===== src/rtl/atan2_arbiter_if.sv =====
// Bundles the requester, result and engine buses of atan2_arbiter.
// master = requesters plus engine side, slave = the arbiter.
interface atan2_arbiter_if #(
  parameter int WIDTH    = 16,
  parameter int CHANNELS = 4
);
  logic [CHANNELS-1:0]       req_valid;
  logic [CHANNELS-1:0]       req_ready;
  logic [CHANNELS*WIDTH-1:0] req_y;
  logic [CHANNELS*WIDTH-1:0] req_x;
  logic [CHANNELS-1:0]       res_valid;
  logic [CHANNELS-1:0]       res_ready;
  logic [CHANNELS*16-1:0]    res_data;
  logic [WIDTH-1:0]          eng_y;
  logic [WIDTH-1:0]          eng_x;
  logic [15:0]               eng_result;
  logic                      eng_busy;

  modport master (
    output req_valid, req_y, req_x, res_ready, eng_result,
    input  req_ready, res_valid, res_data, eng_y, eng_x, eng_busy
  );

  modport slave (
    input  req_valid, req_y, req_x, res_ready, eng_result,
    output req_ready, res_valid, res_data, eng_y, eng_x, eng_busy
  );
endinterface


===== src/rtl/atan2_arbiter.sv =====
// Shares one DELAY-latency atan2 engine between CHANNELS requesters; result visible DELAY+1 cycles
// after accept, one sample in flight per channel so result backpressure never stalls the engine. ATAN2_ARB_PRIO_EN: channel 0 strict priority.
module atan2_arbiter #(
  parameter int WIDTH    = 16,
  parameter int DELAY    = 8,
  parameter int CHANNELS = 4
) (
  input  logic           clk,
  input  logic           reset,
  atan2_arbiter_if.slave bus
);
  localparam int IW = (CHANNELS > 1) ? $clog2(CHANNELS) : 1;
  typedef logic [IW-1:0] idx_t;

  logic [CHANNELS-1:0]      busy_q, busy_d;
  logic [CHANNELS-1:0]      res_vld_q, res_vld_d;
  logic [CHANNELS*16-1:0]   res_dat_q, res_dat_d;
  idx_t                     rr_q, rr_d;
  logic [WIDTH-1:0]         eng_y_q, eng_y_d;
  logic [WIDTH-1:0]         eng_x_q, eng_x_d;
  logic                     iss_vld_q;
  idx_t                     iss_idx_q;
  logic [DELAY-1:0]         tag_vld_q, tag_vld_d;
  logic [DELAY-1:0][IW-1:0] tag_idx_q, tag_idx_d;
  logic                     eng_busy_q, eng_busy_d;

  logic [CHANNELS-1:0] elig;
  logic [CHANNELS-1:0] grant;
  logic [CHANNELS-1:0] consume;
  logic                acc;
  idx_t                gnt_idx;
  idx_t                rr_nxt;
  int                  cand;

  // First eligible channel at or after rr wins.
  always_comb begin
    elig    = bus.req_valid & ~busy_q;
    acc     = 1'b0;
    gnt_idx = '0;
    cand    = 0;
`ifdef ATAN2_ARB_PRIO_EN
    if (elig[0]) acc = 1'b1;
`endif
    for (int off = 0; off < CHANNELS; off++) begin
      cand = int'(rr_q) + off;
      if (cand >= CHANNELS) cand = cand - CHANNELS;
      if (!acc && elig[idx_t'(cand)]) begin
        acc     = 1'b1;
        gnt_idx = idx_t'(cand);
      end
    end
    grant  = {{(CHANNELS-1){1'b0}}, acc} << gnt_idx;
    rr_nxt = (int'(gnt_idx) == CHANNELS - 1) ? '0 : idx_t'(gnt_idx + 1'b1);
  end

  assign consume = res_vld_q & bus.res_ready;

  // The issue register travels with eng_y/eng_x; the DELAY tag stages then track the
  // engine's own stages, so the last stage is valid exactly while eng_result is the answer.
  always_comb begin
    rr_d    = rr_q;
    eng_y_d = eng_y_q;
    eng_x_d = eng_x_q;
    if (acc) begin
      eng_y_d = bus.req_y[gnt_idx*WIDTH +: WIDTH];
      eng_x_d = bus.req_x[gnt_idx*WIDTH +: WIDTH];
`ifdef ATAN2_ARB_PRIO_EN
      if (gnt_idx != '0) rr_d = rr_nxt;
`else
      rr_d = rr_nxt;
`endif
    end

    busy_d    = (busy_q | grant) & ~consume;
    res_vld_d = res_vld_q & ~consume;
    res_dat_d = res_dat_q;
    if (tag_vld_q[DELAY-1]) begin
      res_vld_d[tag_idx_q[DELAY-1]]          = 1'b1;
      res_dat_d[tag_idx_q[DELAY-1]*16 +: 16] = bus.eng_result;
    end

    tag_vld_d  = {tag_vld_q[DELAY-2:0], iss_vld_q};
    tag_idx_d  = {tag_idx_q[DELAY-2:0], iss_idx_q};
    eng_busy_d = acc | (|tag_vld_d);
  end

  always_ff @(posedge clk or posedge reset) begin
    if (reset) begin
      rr_q       <= '0;
      busy_q     <= '0;
      res_vld_q  <= '0;
      res_dat_q  <= '0;
      eng_y_q    <= '0;
      eng_x_q    <= '0;
      iss_vld_q  <= 1'b0;
      iss_idx_q  <= '0;
      tag_vld_q  <= '0;
      tag_idx_q  <= '0;
      eng_busy_q <= 1'b0;
    end else begin
      rr_q       <= rr_d;
      busy_q     <= busy_d;
      res_vld_q  <= res_vld_d;
      res_dat_q  <= res_dat_d;
      eng_y_q    <= eng_y_d;
      eng_x_q    <= eng_x_d;
      iss_vld_q  <= acc;
      iss_idx_q  <= gnt_idx;
      tag_vld_q  <= tag_vld_d;
      tag_idx_q  <= tag_idx_d;
      eng_busy_q <= eng_busy_d;
    end
  end

  assign bus.req_ready = grant;
  assign bus.res_valid = res_vld_q;
  assign bus.res_data  = res_dat_q;
  assign bus.eng_y     = eng_y_q;
  assign bus.eng_x     = eng_x_q;
  assign bus.eng_busy  = eng_busy_q;
endmodule


===== src/flat_wrapper.sv =====
// flat-port wrapper written by rule: the top's interface ports become plain ports
module atan2_arbiter_flat 
#(
  parameter int WIDTH    = 16,
  parameter int DELAY    = 8,
  parameter int CHANNELS = 4
)
  (clk, reset, bus_req_valid, bus_req_y, bus_req_x, bus_res_ready, bus_eng_result, bus_req_ready, bus_res_valid, bus_res_data, bus_eng_y, bus_eng_x, bus_eng_busy);
  atan2_arbiter_if #(.WIDTH(WIDTH), .CHANNELS(CHANNELS)) bus_i ();
  input  logic clk;
  input  logic reset;
  input wire logic [$bits(bus_i.req_valid)-1:0] bus_req_valid;
  input wire logic [$bits(bus_i.req_y)-1:0] bus_req_y;
  input wire logic [$bits(bus_i.req_x)-1:0] bus_req_x;
  input wire logic [$bits(bus_i.res_ready)-1:0] bus_res_ready;
  input wire logic [$bits(bus_i.eng_result)-1:0] bus_eng_result;
  output wire logic [$bits(bus_i.req_ready)-1:0] bus_req_ready;
  output wire logic [$bits(bus_i.res_valid)-1:0] bus_res_valid;
  output wire logic [$bits(bus_i.res_data)-1:0] bus_res_data;
  output wire logic [$bits(bus_i.eng_y)-1:0] bus_eng_y;
  output wire logic [$bits(bus_i.eng_x)-1:0] bus_eng_x;
  output wire logic [$bits(bus_i.eng_busy)-1:0] bus_eng_busy;
  assign bus_i.req_valid = bus_req_valid;
  assign bus_i.req_y = bus_req_y;
  assign bus_i.req_x = bus_req_x;
  assign bus_i.res_ready = bus_res_ready;
  assign bus_i.eng_result = bus_eng_result;
  assign bus_req_ready = bus_i.req_ready;
  assign bus_res_valid = bus_i.res_valid;
  assign bus_res_data = bus_i.res_data;
  assign bus_eng_y = bus_i.eng_y;
  assign bus_eng_x = bus_i.eng_x;
  assign bus_eng_busy = bus_i.eng_busy;
  atan2_arbiter #(.WIDTH(WIDTH), .DELAY(DELAY), .CHANNELS(CHANNELS)) u_core (.clk(clk), .reset(reset), .bus(bus_i));
endmodule

===== config.mk =====
export PLATFORM = asap7
export DESIGN_NAME = atan2_arbiter_flat
export DESIGN_NICKNAME = d
export VERILOG_FILES = /design/src/rtl/atan2_arbiter_if.sv /design/src/rtl/atan2_arbiter.sv /design/src/flat_wrapper.sv
export SDC_FILE = /design/constraint.sdc
export NUM_CORES = 1
export LEC_CHECK = 0
export ABC_AREA = 1
export BUFFER_PORTS_ARGS = -buffer_cell BUFx4_ASAP7_75t_R
export CAP_MARGIN = 5
export CORE_ASPECT_RATIO = 0.7
export CORE_UTILIZATION = 58
export CORNER = TC
export CTS_CLUSTER_DIAMETER = 8
export DETAILED_ROUTE_END_ITERATION = 6
export GPL_TIMING_DRIVEN = 0
export HOLD_SLACK_MARGIN = 2.0
export PLACE_DENSITY = 0.88
export RECOVER_POWER = 100
export SLEW_MARGIN = 20
export SYNTH_ARGS = -nofsm -noshare
export SYNTH_HDL_FRONTEND = slang
export SYNTH_SLANG_ARGS = --single-unit

===== constraint.sdc =====
# times in ps, capacitances in fF
create_clock -name clk -period 850 [get_ports clk]
set_input_delay 85 -clock clk [delete_from_list [all_inputs] [get_ports clk]]
set_output_delay 85 -clock clk [all_outputs]
set_load 5 [all_outputs]

# Yosys cells after proc, flatten, opt, wreduce, memory -nomap -nowiden
# Cells that the tools add are included.
[classes]
bitwise = 9
eq_ne = 1
add_sub_neg = 9
n_lt_le_gt_ge = 10
shift = 5
reduce_logical = 8
mux = 25
[op_table]
columns = ["cell", "count"]
rows = [
  ["$shiftx 64x7->16", 2],
  ["$bwmux 64", 1],
  ["$shift 16x34->64 const A", 1],
  ["$shiftx 16x34->64", 1],
  ["$neg 6->34", 1],
  ["$mux 2", 9],
  ["$and 4x4->4", 4],
  ["$lt 2x3->1 const B", 5],
  ["$ge 3x3->1 const B", 3],
  ["$mux 1", 9],
  ["$bmux 1 s2", 4],
  ["$not 4->4", 2],
  ["$or 4x4->4", 2],
  ["$reduce_or 8->1", 1],
  ["$sub 2x1->2 const B", 4],
  ["$add 2x2->3 const B", 2],
  ["$logic_and 1x1->1", 4],
  ["$mux 4", 1],
  ["$shl 1x2->4", 1],
  ["$add 2x1->3 const B", 1],
  ["$ge 2x3->1 const B", 1],
  ["$logic_not 1->1", 3],
  ["$add 2x1->2 const B", 1],
  ["$demux 1 s2", 1],
  ["other kinds (3)", 3],
]
[word_totals]
in_bits = 154
out_inout_bits = 105
ff_bits = 134

# Logic depth before layout (Yosys ltp)
# Gate-level depths: netlist of run 1.
[logic_depth]
depth_word = 17
depth_mapped = 13
mapped_depth_nobuf = 12

# Least setup slack after synthesis of run 1
# OpenSTA, ideal clock, no wires.
[synth_timing]
kind = "flip-flop to output port"
start = "register u_core.rr_q[0]"
end = "output bus_req_ready[3]"
arrival_ps = 342.8
slack_ps = 422.2
stages_incl_launch_ff = 12
path_cell_list = "DFFASRHQNx1 -> INVx2 -> AOI21x1 -> NOR2x1 -> NOR2x2 -> NAND2x1 -> NOR2x1 -> NAND2x1 -> NAND2x2 -> BUFx3 -> NAND2x1 -> INVx1"
[synth_between]
elab_chain_cells = 15
[synth_rtl]
columns = ["element", "line_no", "source"]
rows = [
  ["start: declaration", "atan2_arbiter.sv:18", "idx_t rr_q, rr_d;"],
  ["start signal: assignment", "atan2_arbiter.sv:101", "rr_q <= rr_d;"],
  ["parallel branches: the longest is 13 deep, another holds $add 2x1->3", "n/a", ""],
  ["$mux 2 *", "atan2_arbiter.sv:47", "if (!acc && elig[idx_t'(cand)]) begin"],
  ["named net u_core.gnt_idx[1]", "atan2_arbiter.sv:31", "idx_t gnt_idx;"],
  ["$shl 1x2->4 *", "atan2_arbiter.sv:52", "grant = {{(CHANNELS-1){1'b0}}, acc} << gnt_idx;"],
  ["end: declaration", "flat_wrapper.sv:17", "output wire logic [$bits(bus_i.req_ready)-1:0] bus_req_ready;"],
]
# Mark *: on every way through the listed nets, which the timed path passes. The select of a mux whose other input is x is not followed.

# Worst setup path in the final report of run 1
[layout_timing]
start = "register u_core.rr_q[0]"
end = "output bus_req_ready[1]"
[layout_between]
elab_chain_cells = 15
[layout_rtl]
columns = ["element", "line_no"]
rows = [
  ["parallel branches: the longest is 14 deep, another holds $add 2x1->3", "n/a"],
  ["$shl 1x2->4 *", "atan2_arbiter.sv:52"],
]
# Mark *: on every way between the ends. The select of a mux whose other input is x is not followed.

==> flow_metrics.env, run 1 <==
export IMPL_status="complete, no violations"
export IMPL_grt_pass1_wl_um=4410
export IMPL_hpwlAfterDp_um=2260
export IMPL_start_util_pct=59.4
export IMPL_final_max_slew_viol_count=0
export IMPL_hold_buffers=0
export IMPL_core_area_um2=196
export IMPL_fmax_mhz=1560
export IMPL_synth_top_area_share_pct=43.6
export IMPL_clk_latency_ps=85
export IMPL_yosysWarnings=1
export IMPL_synth_area_leaders="DFFASRHQNx1, AOI21x1, NAND3x1"
export IMPL_syn_inst=841
export IMPL_place_congestion=0.589
export IMPL_finalSetupTns_ps=0
export IMPL_wl_um=2810
export IMPL_grt_pass1_vias=8631
export IMPL_cp_cell_sequence="INVx1, AOI21x1, NOR2x1, NOR2x1, NAND2x1, NOR2x1, NAND2x1, NAND2x1, INVx1, NAND2x1, INVx2, BUFx4"
export IMPL_antenna_left=0
export IMPL_finalCritPeriodShare_pct=75.4
export IMPL_grtUsageTotal_pct=13.1
export IMPL_design_area_um2=157
export IMPL_r2r_start="u_core.rr_q[0]"
export IMPL_cts_setup_buffers=0
export IMPL_final_min_clock_period_ps=641
export IMPL_nets=1408
export IMPL_drv_cap=0
export IMPL_multi_input_area_um2=54.0
export IMPL_regArea_um2=50.8
export IMPL_cp_top_family="simple AND/OR/NAND/NOR gates"
export IMPL_yosys_top_cells_count="INVx1, DFFASRHQNx1, AOI21x1, NOR2x1, OAI21x1"
export IMPL_synth_most_common_cell="INVx1"
export IMPL_dieWidth_um=18.9
export IMPL_async_flop_share_pct=100
export IMPL_startpoint="u_core.rr_q[0]"
export IMPL_synth_seq_area_share_pct=43.6
export IMPL_yosys_register_bits=134
export IMPL_cts_inserted_buffers=17
export IMPL_crit_fanout=10
export IMPL_crit_type="reg2out"
export IMPL_skew_ps=5.54
export IMPL_rsz0062_at_grt="no"
export IMPL_crit_top_cell="NAND2x1"
export IMPL_syn_cell_area_um2=117
export IMPL_cts_tree="done"
export IMPL_arrival_ps=556
export IMPL_firstDrtPassIters=4
export IMPL_clk_pin_slew_ps=16
export IMPL_hold_viol_final=0
export IMPL_slowest_stage="DFFASRHQNx1"
export IMPL_stdcell_count=1353
export IMPL_ctsRootBufferMaster="BUFx4"
export IMPL_synth_main_ff_cell="DFFASRHQNx1"
export IMPL_relSlewSlack_pct=30.9
export IMPL_dieHeight_um=13.9
export IMPL_cp_end_kind="output port"
export IMPL_post_synth_top_area_cell="DFFASRHQNx1"
export IMPL_hp_class="in2reg"
export IMPL_synth_cell_types=25
export IMPL_antenna_cells=0
export IMPL_fp_row_count=43
export IMPL_worst_pin_slew_ps=221
export IMPL_required_ps=765
export IMPL_overflow=0
export IMPL_ios=259
export IMPL_cts_sinks=134
export IMPL_drive_gt1_share_pct=28.3
export IMPL_vias_per_cell=6.80
export IMPL_hold_start="bus_res_ready[2]"
export IMPL_path_buf_inv=4
export IMPL_grt_max_degree=47
export IMPL_fillers=946
export IMPL_die_area_um2=262
export IMPL_dpl_cell_area_um2=152
export IMPL_critical_path_max_stage_delay_ps=77
export IMPL_r2r_slack_ps=322
export IMPL_vias=9202
export IMPL_clockBufferDepth=2
export IMPL_avgRoutedWirePerCell_um=2.07
export IMPL_setup_violations=0
export IMPL_place_inst=1321
export IMPL_start_kind="register"
export IMPL_htreeDepth=4
export IMPL_syn_area_per_cell_um2=0.139
export IMPL_drt_initial_drc_count=243
export IMPL_cts_repair_resize_count=0
export IMPL_drc_errors=0
export IMPL_syn_to_final_growth_pct=34.4
export IMPL_port_buffers=258
==> registers in the layout, summed over array words and instances, names as in the netlist <==
register,flops
u_core.bus.eng_y,16
u_core.iss_vld_q,1
u_core.bus.res_valid,4
u_core.bus.eng_busy,1
u_core.rr_q,2
u_core.tag_idx_q,2
u_core.iss_idx_q,2
u_core.busy_q,4
u_core.tag_vld_q,8
u_core.bus.res_data,64
u_core.tag_idx_d,14
u_core.bus.eng_x,16
==> routing by layer <==
| metal | share of wire (%) | vias up | routed length, um | GRT usage [%] |
|---|---|---|---|---|
| M1 | - | 3386 | - | - |
| M2 | 32 | 4829 | 911 | 29.4 |
| M3 | 45 | 786 | 1260 | 23.8 |
| M4 | 16 | 201 | 449 | 7.12 |
| M5 | 6.5 | 0 | 182 | 5.19 |
| M6 | 0 | 0 | 0 | 0 |
| M7 | 0 | - | 0 | 0 |
==> layout by cell type (no fill, tap or decap) <==
cell type       n
BUFx2          44
OR4x1           2
INVx1         147
BUFx3          17
TIEHIx1       134
BUFx4         259
OR3x1           3
OA21x2          1
NAND2x2         1
INVx5           3
OAI21x1        69
INVx3           3
INVx6           4
INVx4           1
NAND3x1        64
NOR2x1        110
AOI21x1       112
DFFASRHQNx1   134
NAND2x1        23
BUFx10         16
XOR2x2          1
AO21x1         68
OAI22x1         2
AOI22x1         3
XNOR2x2         1
INVx2           2
AND3x1         38
CKINVDCx6p67    2
CKINVDCx5p33    1
BUFx6f          2
==> kinds of logic after synthesis <==
kind of cell	synth area share [%]
AOI/OAI and AO/OA	23.9
buffers and inverters	9.82
DFF	43.6
other	0.0375
xor gates and xnor gates	0.275
and+or+nand+nor	22.3
==> per-stage QoR <==
| step | setup WS, ps | hold WS [ps] | utilization [%] |
|---|---|---|---|
| 6_report | 209 | 17.7 | 79.8 |
| 5_1_grt | 185 | 12.9 | 79.8 |
| 4_1_cts | 271 | 9.24 | 80.5 |
| 3_5_place_dp | 365 | 47.5 | 77.7 |
| 3_3_place_gp | 283 | 47.1 | 77.0 |
| 2_1_floorplan | 404 | 46.6 | - |
==> path summary, 6_finish.rpt <==
path	to	depth (start not counted)
max	bus_req_ready[1]	12
min	u_core.busy_q[2]	2
max reg2reg	u_core.bus.eng_y[8]	13
min reg2reg	u_core.tag_idx_q[14]	1
max in group asynchronous	u_core.bus.res_data[31]	5
min in group asynchronous	u_core.bus.res_data[6]	2
==> layout make-up <==
cell class                      count  share of cell area (%)
Tap cell                           86                    1.60
Sequential cell                   134                    32.4
Multi-Input combinational cell    498                    34.5
Timing Repair Buffer              261                    17.0
Clock buffer                       18                    2.20
Tie cell                          134                    3.74
Inverter                          149                    4.18
Clock inverter                     14                    1.34
Buffer                             59                    3.00
Power of run 1 is not shown: default switching activity piles up to over one toggle a cycle in this logic, so the estimate is an artifact.
==> inputs of run 2 (changes only) <==
--- a/config.mk
+++ b/config.mk
@@ -9,13 +9,13 @@
 export BUFFER_PORTS_ARGS = -buffer_cell BUFx4_ASAP7_75t_R
 export CAP_MARGIN = 5
 export CORE_ASPECT_RATIO = 0.7
-export CORE_UTILIZATION = 58
+export CORE_UTILIZATION = 54
 export CORNER = TC
 export CTS_CLUSTER_DIAMETER = 8
 export DETAILED_ROUTE_END_ITERATION = 6
 export GPL_TIMING_DRIVEN = 0
 export HOLD_SLACK_MARGIN = 2.0
-export PLACE_DENSITY = 0.88
+export PLACE_DENSITY = 0.83
 export RECOVER_POWER = 100
 export SLEW_MARGIN = 20
 export SYNTH_ARGS = -nofsm -noshare
==> constraint.sdc (replaced) <==
# times in ps, capacitances in fF
create_clock -name clk -period 610 [get_ports clk]
set_input_delay 61 -clock clk [delete_from_list [all_inputs] [get_ports clk]]
set_output_delay 61 -clock clk [all_outputs]
set_load 5 [all_outputs]
==> run 2 against run 1 <==
Effect of this change: the flow now finishes with violations (max-slew violations); wire length increased by 2.0%; final area increased by 0.24%; setup slack got worse by 170 ps.
==> flow_metrics.env, run 2 (synthesis results as in run 1) <==
export IMPL_status="finished with violations"
export IMPL_violations="max-slew violations"
export IMPL_final_cell_mix="BUFx4, INVx1, DFFASRHQNx1, TIEHIx1, AOI21x1"
export IMPL_worst_pin_slew_ps=375
export IMPL_cts_setup_buffers=0
export IMPL_clk_latency_ps=85
export IMPL_syn_to_final_growth_pct=34.7
export IMPL_wl_m3_um=1280
export IMPL_vias_per_cell=6.81
export IMPL_place_inst=1324
export IMPL_relSlewSlack_pct=-17.1
export IMPL_grtUsageTotal_pct=12.7
export IMPL_wl_m4_um=448
export IMPL_fp_row_count=45
export IMPL_hpwlAfterDp_um=2260
export IMPL_wl_um=2860
export IMPL_cts_inserted_buffers=17
export IMPL_antenna_left=0
export IMPL_ios=259
export IMPL_required_ps=549
export IMPL_drive_gt1_share_pct=28.9
export IMPL_final_min_clock_period_ps=568
export IMPL_dp_slack_ps=148
export IMPL_start_kind="register"
export IMPL_hp_class="in2reg"
export IMPL_stdcell_count=1363
export IMPL_core_area_um2=213
export IMPL_crit_type="reg2out"
export IMPL_dieHeight_um=14.3
export IMPL_cts_tree="done"
export IMPL_drv_cap=0
export IMPL_wl_m2_um=983
export IMPL_nets=1414
export IMPL_port_buffers=258
export IMPL_finalSetupTns_ps=0
export IMPL_die_area_um2=279
export IMPL_rsz0062_at_grt="no"
export IMPL_drt_initial_drc_count=283
export IMPL_final_max_slew_viol_count=42
export IMPL_largest_register_ff_count=64
export IMPL_fin_ws_ps=42.0
export IMPL_skew_ps=5.06
export IMPL_grt_max_degree=51
export IMPL_overflow=0
export IMPL_ctsRootBufferMaster="BUFx4"
export IMPL_vias=9284
export IMPL_cp_end_kind="output port"
export IMPL_avgRoutedWirePerCell_um=2.10
export IMPL_antenna_cells=0
export IMPL_crit_fanout=10
export IMPL_hold_ws_ps=7.08
export IMPL_place_congestion=0.589
export IMPL_dieWidth_um=19.6
export IMPL_firstDrtPassIters=6
export IMPL_grt_pass1_vias=8702
export IMPL_final_common_cell="BUFx4"
export IMPL_clockBufferDepth=2
export IMPL_hold_buffers=4
export IMPL_finalCritPeriodShare_pct=93.1
export IMPL_clk_pin_slew_ps=16
export IMPL_cts_repair_resize_count=0
export IMPL_drc_errors=0
export IMPL_fmax_mhz=1760
export IMPL_hold_viol_final=0
export IMPL_grt_pass1_wl_um=4540
export IMPL_setup_violations=0
export IMPL_cts_sinks=134
export IMPL_start_util_pct=54.8
export IMPL_htreeDepth=4
export IMPL_arrival_ps=507
[run 2: changes by cell type in the layout (fill, tap and decap cells not counted), sizes merged]
cell	previous run	this run
CKINVDC	3	0
BUF	338	347
[run 2: path summary, 6_finish.rpt]
| check | startpoint | endpoint | slack [ps] | depth (start not counted) |
|---|---|---|---|---|
| min in group asynchronous | reset | u_core.tag_idx_d[3] | 85 | 3 |
| hold / removal | bus_eng_result[3] | u_core.bus.res_data[19] | 7 | 2 |
| setup / recovery | u_core.rr_q[0] | bus_req_ready[0] | 42 | 12 |
| hold reg to reg | u_core.tag_idx_d[13] | u_core.tag_idx_d[15] | 42 | 1 |
| setup reg to reg | u_core.rr_q[0] | u_core.bus.eng_y[10] | 144 | 13 |
| max in group asynchronous | reset | u_core.bus.res_data[29] | 175 | 5 |
[run 2: cell type report]
class	instances	area, um2
Buffer	59	4.69
Clock buffer	21	4.10
Clock inverter	11	1.11
Fill cell	1103	55.7
Inverter	149	6.59
Multi-Input combinational cell	498	54.2
Sequential cell	134	50.8
Tap cell	90	2.62
Tie cell	134	5.86
Timing Repair Buffer	267	27.0
[run 2: stage by stage]
stage / util, % / area, um2
after floorplan: - / 122
after global placement: 71.2 / 151
after detailed placement: 71.6 / 152
after CTS: 74.2 / 158
after global routing: 73.8 / 157
final: 73.8 / 157
[run 2: routing by layer]
layer,vias to the layer above,part of all wire (%),global-route usage [%]
M2,4913,34,28.8
M7,-,0,0
M6,0,0,0
M5,0,5.3,4.17
M1,3398,-,-
M3,780,45,23.1
M4,193,16,6.98
[run 2: worst max-delay path: stages (launching register included)]
cell and delay (ps):
DFFASRHQNx1 77, BUFx2 50, AOI21x1 39, NOR2x1 28
NOR2x1 37, NOR2x1 25, NAND2x1 16, NAND2x1 13
NAND2x1 18, INVx1 28, OR3x1 40, INVx1 14
BUFx4 30
Power of run 2 is left out for the same reason.
==> inputs of run 3 (changes only) <==
--- a/config.mk
+++ b/config.mk
@@ -15,7 +15,7 @@
 export DETAILED_ROUTE_END_ITERATION = 6
 export GPL_TIMING_DRIVEN = 0
 export HOLD_SLACK_MARGIN = 2.0
-export PLACE_DENSITY = 0.83
+export PLACE_DENSITY = 0.92
 export RECOVER_POWER = 100
 export SLEW_MARGIN = 20
 export SYNTH_ARGS = -nofsm -noshare
==> run 3 against run 2 <==
Effect of this change: the run now ends clean; flip-flop and latch count did not move; non-clock buffer count unchanged; register-to-register slack better by 5 ps; count of clock-buffer cells in the layout down 3; highest routed layer unchanged; core utilization unchanged; setup slack improved by 0.20 ps; first-iteration DRC count down 22%; fmax hardly changed; global-route usage decreased by 0.27 points; wire length fell by 1.4%; via count is 0.67% lower; final area is the same.
==> flow_metrics.env, run 3 (synthesis results as in run 1) <==
export IMPL_grt_max_degree=47
export IMPL_final_min_clock_period_ps=568
export IMPL_finalCritPeriodShare_pct=93.1
export IMPL_cts_sinks=134
export IMPL_hold_viol_final=0
export IMPL_start_util_pct=54.8
export IMPL_nets=1414
export IMPL_grtUsageTotal_pct=12.5
export IMPL_vias=9222
export IMPL_final_max_slew_viol_count=0
export IMPL_firstDrtPassIters=4
export IMPL_drv_cap=0
export IMPL_overflow=0
export IMPL_htreeDepth=4
export IMPL_core_area_um2=213
export IMPL_final_common_cell="BUFx4"
export IMPL_drt_initial_drc_count=221
export IMPL_rsz0062_at_grt="no"
export IMPL_hpwlAfterDp_um=2250
export IMPL_drc_errors=0
export IMPL_cts_tree="done"
export IMPL_antenna_cells=0
export IMPL_vias_per_cell=6.77
export IMPL_fmax_mhz=1760
export IMPL_status="complete, no violations"
export IMPL_worst_pin_slew_ps=216
export IMPL_antenna_left=0
export IMPL_cp_end_kind="output port"
export IMPL_ios=259
export IMPL_dieWidth_um=19.6
export IMPL_setup_violations=0
export IMPL_avgRoutedWirePerCell_um=2.07
export IMPL_skew_ps=4.64
export IMPL_final_cell_mix="BUFx4, INVx1, DFFASRHQNx1, TIEHIx1, AOI21x1"
export IMPL_place_congestion=0.589
export IMPL_arrival_ps=507
export IMPL_crit_type="reg2out"
export IMPL_die_area_um2=279
export IMPL_clk_pin_slew_ps=17
export IMPL_fp_row_count=45
export IMPL_port_buffers=258
export IMPL_drive_gt1_share_pct=28.9
export IMPL_start_kind="register"
export IMPL_clockBufferDepth=2
export IMPL_hp_class="in2reg"
export IMPL_finalSetupTns_ps=0
export IMPL_crit_fanout=10
export IMPL_ctsRootBufferMaster="BUFx4"
export IMPL_clk_latency_ps=83
export IMPL_syn_to_final_growth_pct=34.7
export IMPL_wl_um=2820
export IMPL_required_ps=549
export IMPL_largest_register_ff_count=64
export IMPL_grt_pass1_wl_um=4460
export IMPL_dieHeight_um=14.3
export IMPL_cts_repair_resize_count=0
export IMPL_relSlewSlack_pct=32.6
export IMPL_grt_pass1_vias=8711
export IMPL_cts_inserted_buffers=17
export IMPL_fillers=991
==> run 3: changes by cell type in the layout (fill, tap and decap cells not counted), sizes merged <==
cell	delta
BUF	-3
CKINVDC	+2
==> run 3: metal layers <==
| metal | wire (um) | global-route usage [%] |
|---|---|---|
| M7 | 0 | 0 |
| M6 | 0 | 0 |
| M5 | 160 | 4.48 |
| M2 | 911 | 28.0 |
| M3 | 1320 | 23.4 |
| M4 | 431 | 5.63 |
==> run 3: timing repair <==
action,4_1_cts,5_1_grt
hold endpoints to repair,3,4
hold buffers,3,3
setup buffers,0,0
==> run 3: worst paths after layout <==
kind | depth (start not counted) | to | slack [ps] | from
min in group asynchronous | 4 | u_core.bus.res_data[6] | 54 | reset
max | 12 | bus_req_ready[3] | 42 | u_core.rr_q[0]
max in group asynchronous | 6 | u_core.bus.res_data[62] | 249 | reset
min reg2reg | 1 | u_core.tag_idx_d[12] | 43 | u_core.tag_idx_d[10]
min | 2 | u_core.bus.res_data[25] | 8 | bus_eng_result[9]
max reg2reg | 13 | u_core.bus.eng_y[7] | 149 | u_core.rr_q[0]
==> run 3: layout make-up <==
type,instances,area [um2],share of cell area (%)
well taps,90,2.62,1.67
flip-flops and latches,134,50.8,32.4
multi-input cells,498,54.2,34.5
clock inverters,13,1.60,1.02
repair buffers,267,27.0,17.2
tie cells,134,5.86,3.74
clock buffers,18,3.57,2.28
plain buffers,59,4.68,2.98
inverters,149,6.63,4.23
==> run 3: metrics by stage <==
step / setup WS (ps) / cell area (um2) / util [%] / hold slack [ps] / instances
floorplan: 188 / 122 / - / 46.6 / 974
global placement: 73.1 / 151 / 71.2 / 46.9 / 1322
detailed placement: 149 / 153 / 71.8 / 47.2 / 1325
CTS: 59.6 / 158 / 74.3 / 4.83 / 1359
global route: 21.7 / 157 / 73.8 / 2.04 / 1362
finish: 42.2 / 157 / 73.8 / 7.55 / 1362
==> run 3: worst max-delay path, stage by stage (launching register included) <==
cell         delay (ps)
DFFASRHQNx1          75
BUFx2                51
XNOR2x2              52
OAI21x1              14
NAND2x2              16
NAND2x1              19
INVx1                13
AOI21x1              18
NAND2x2              29
BUFx2                50
NAND2x1              34
INVx1                16
BUFx4                33
Power of run 3 is left out for the same reason.
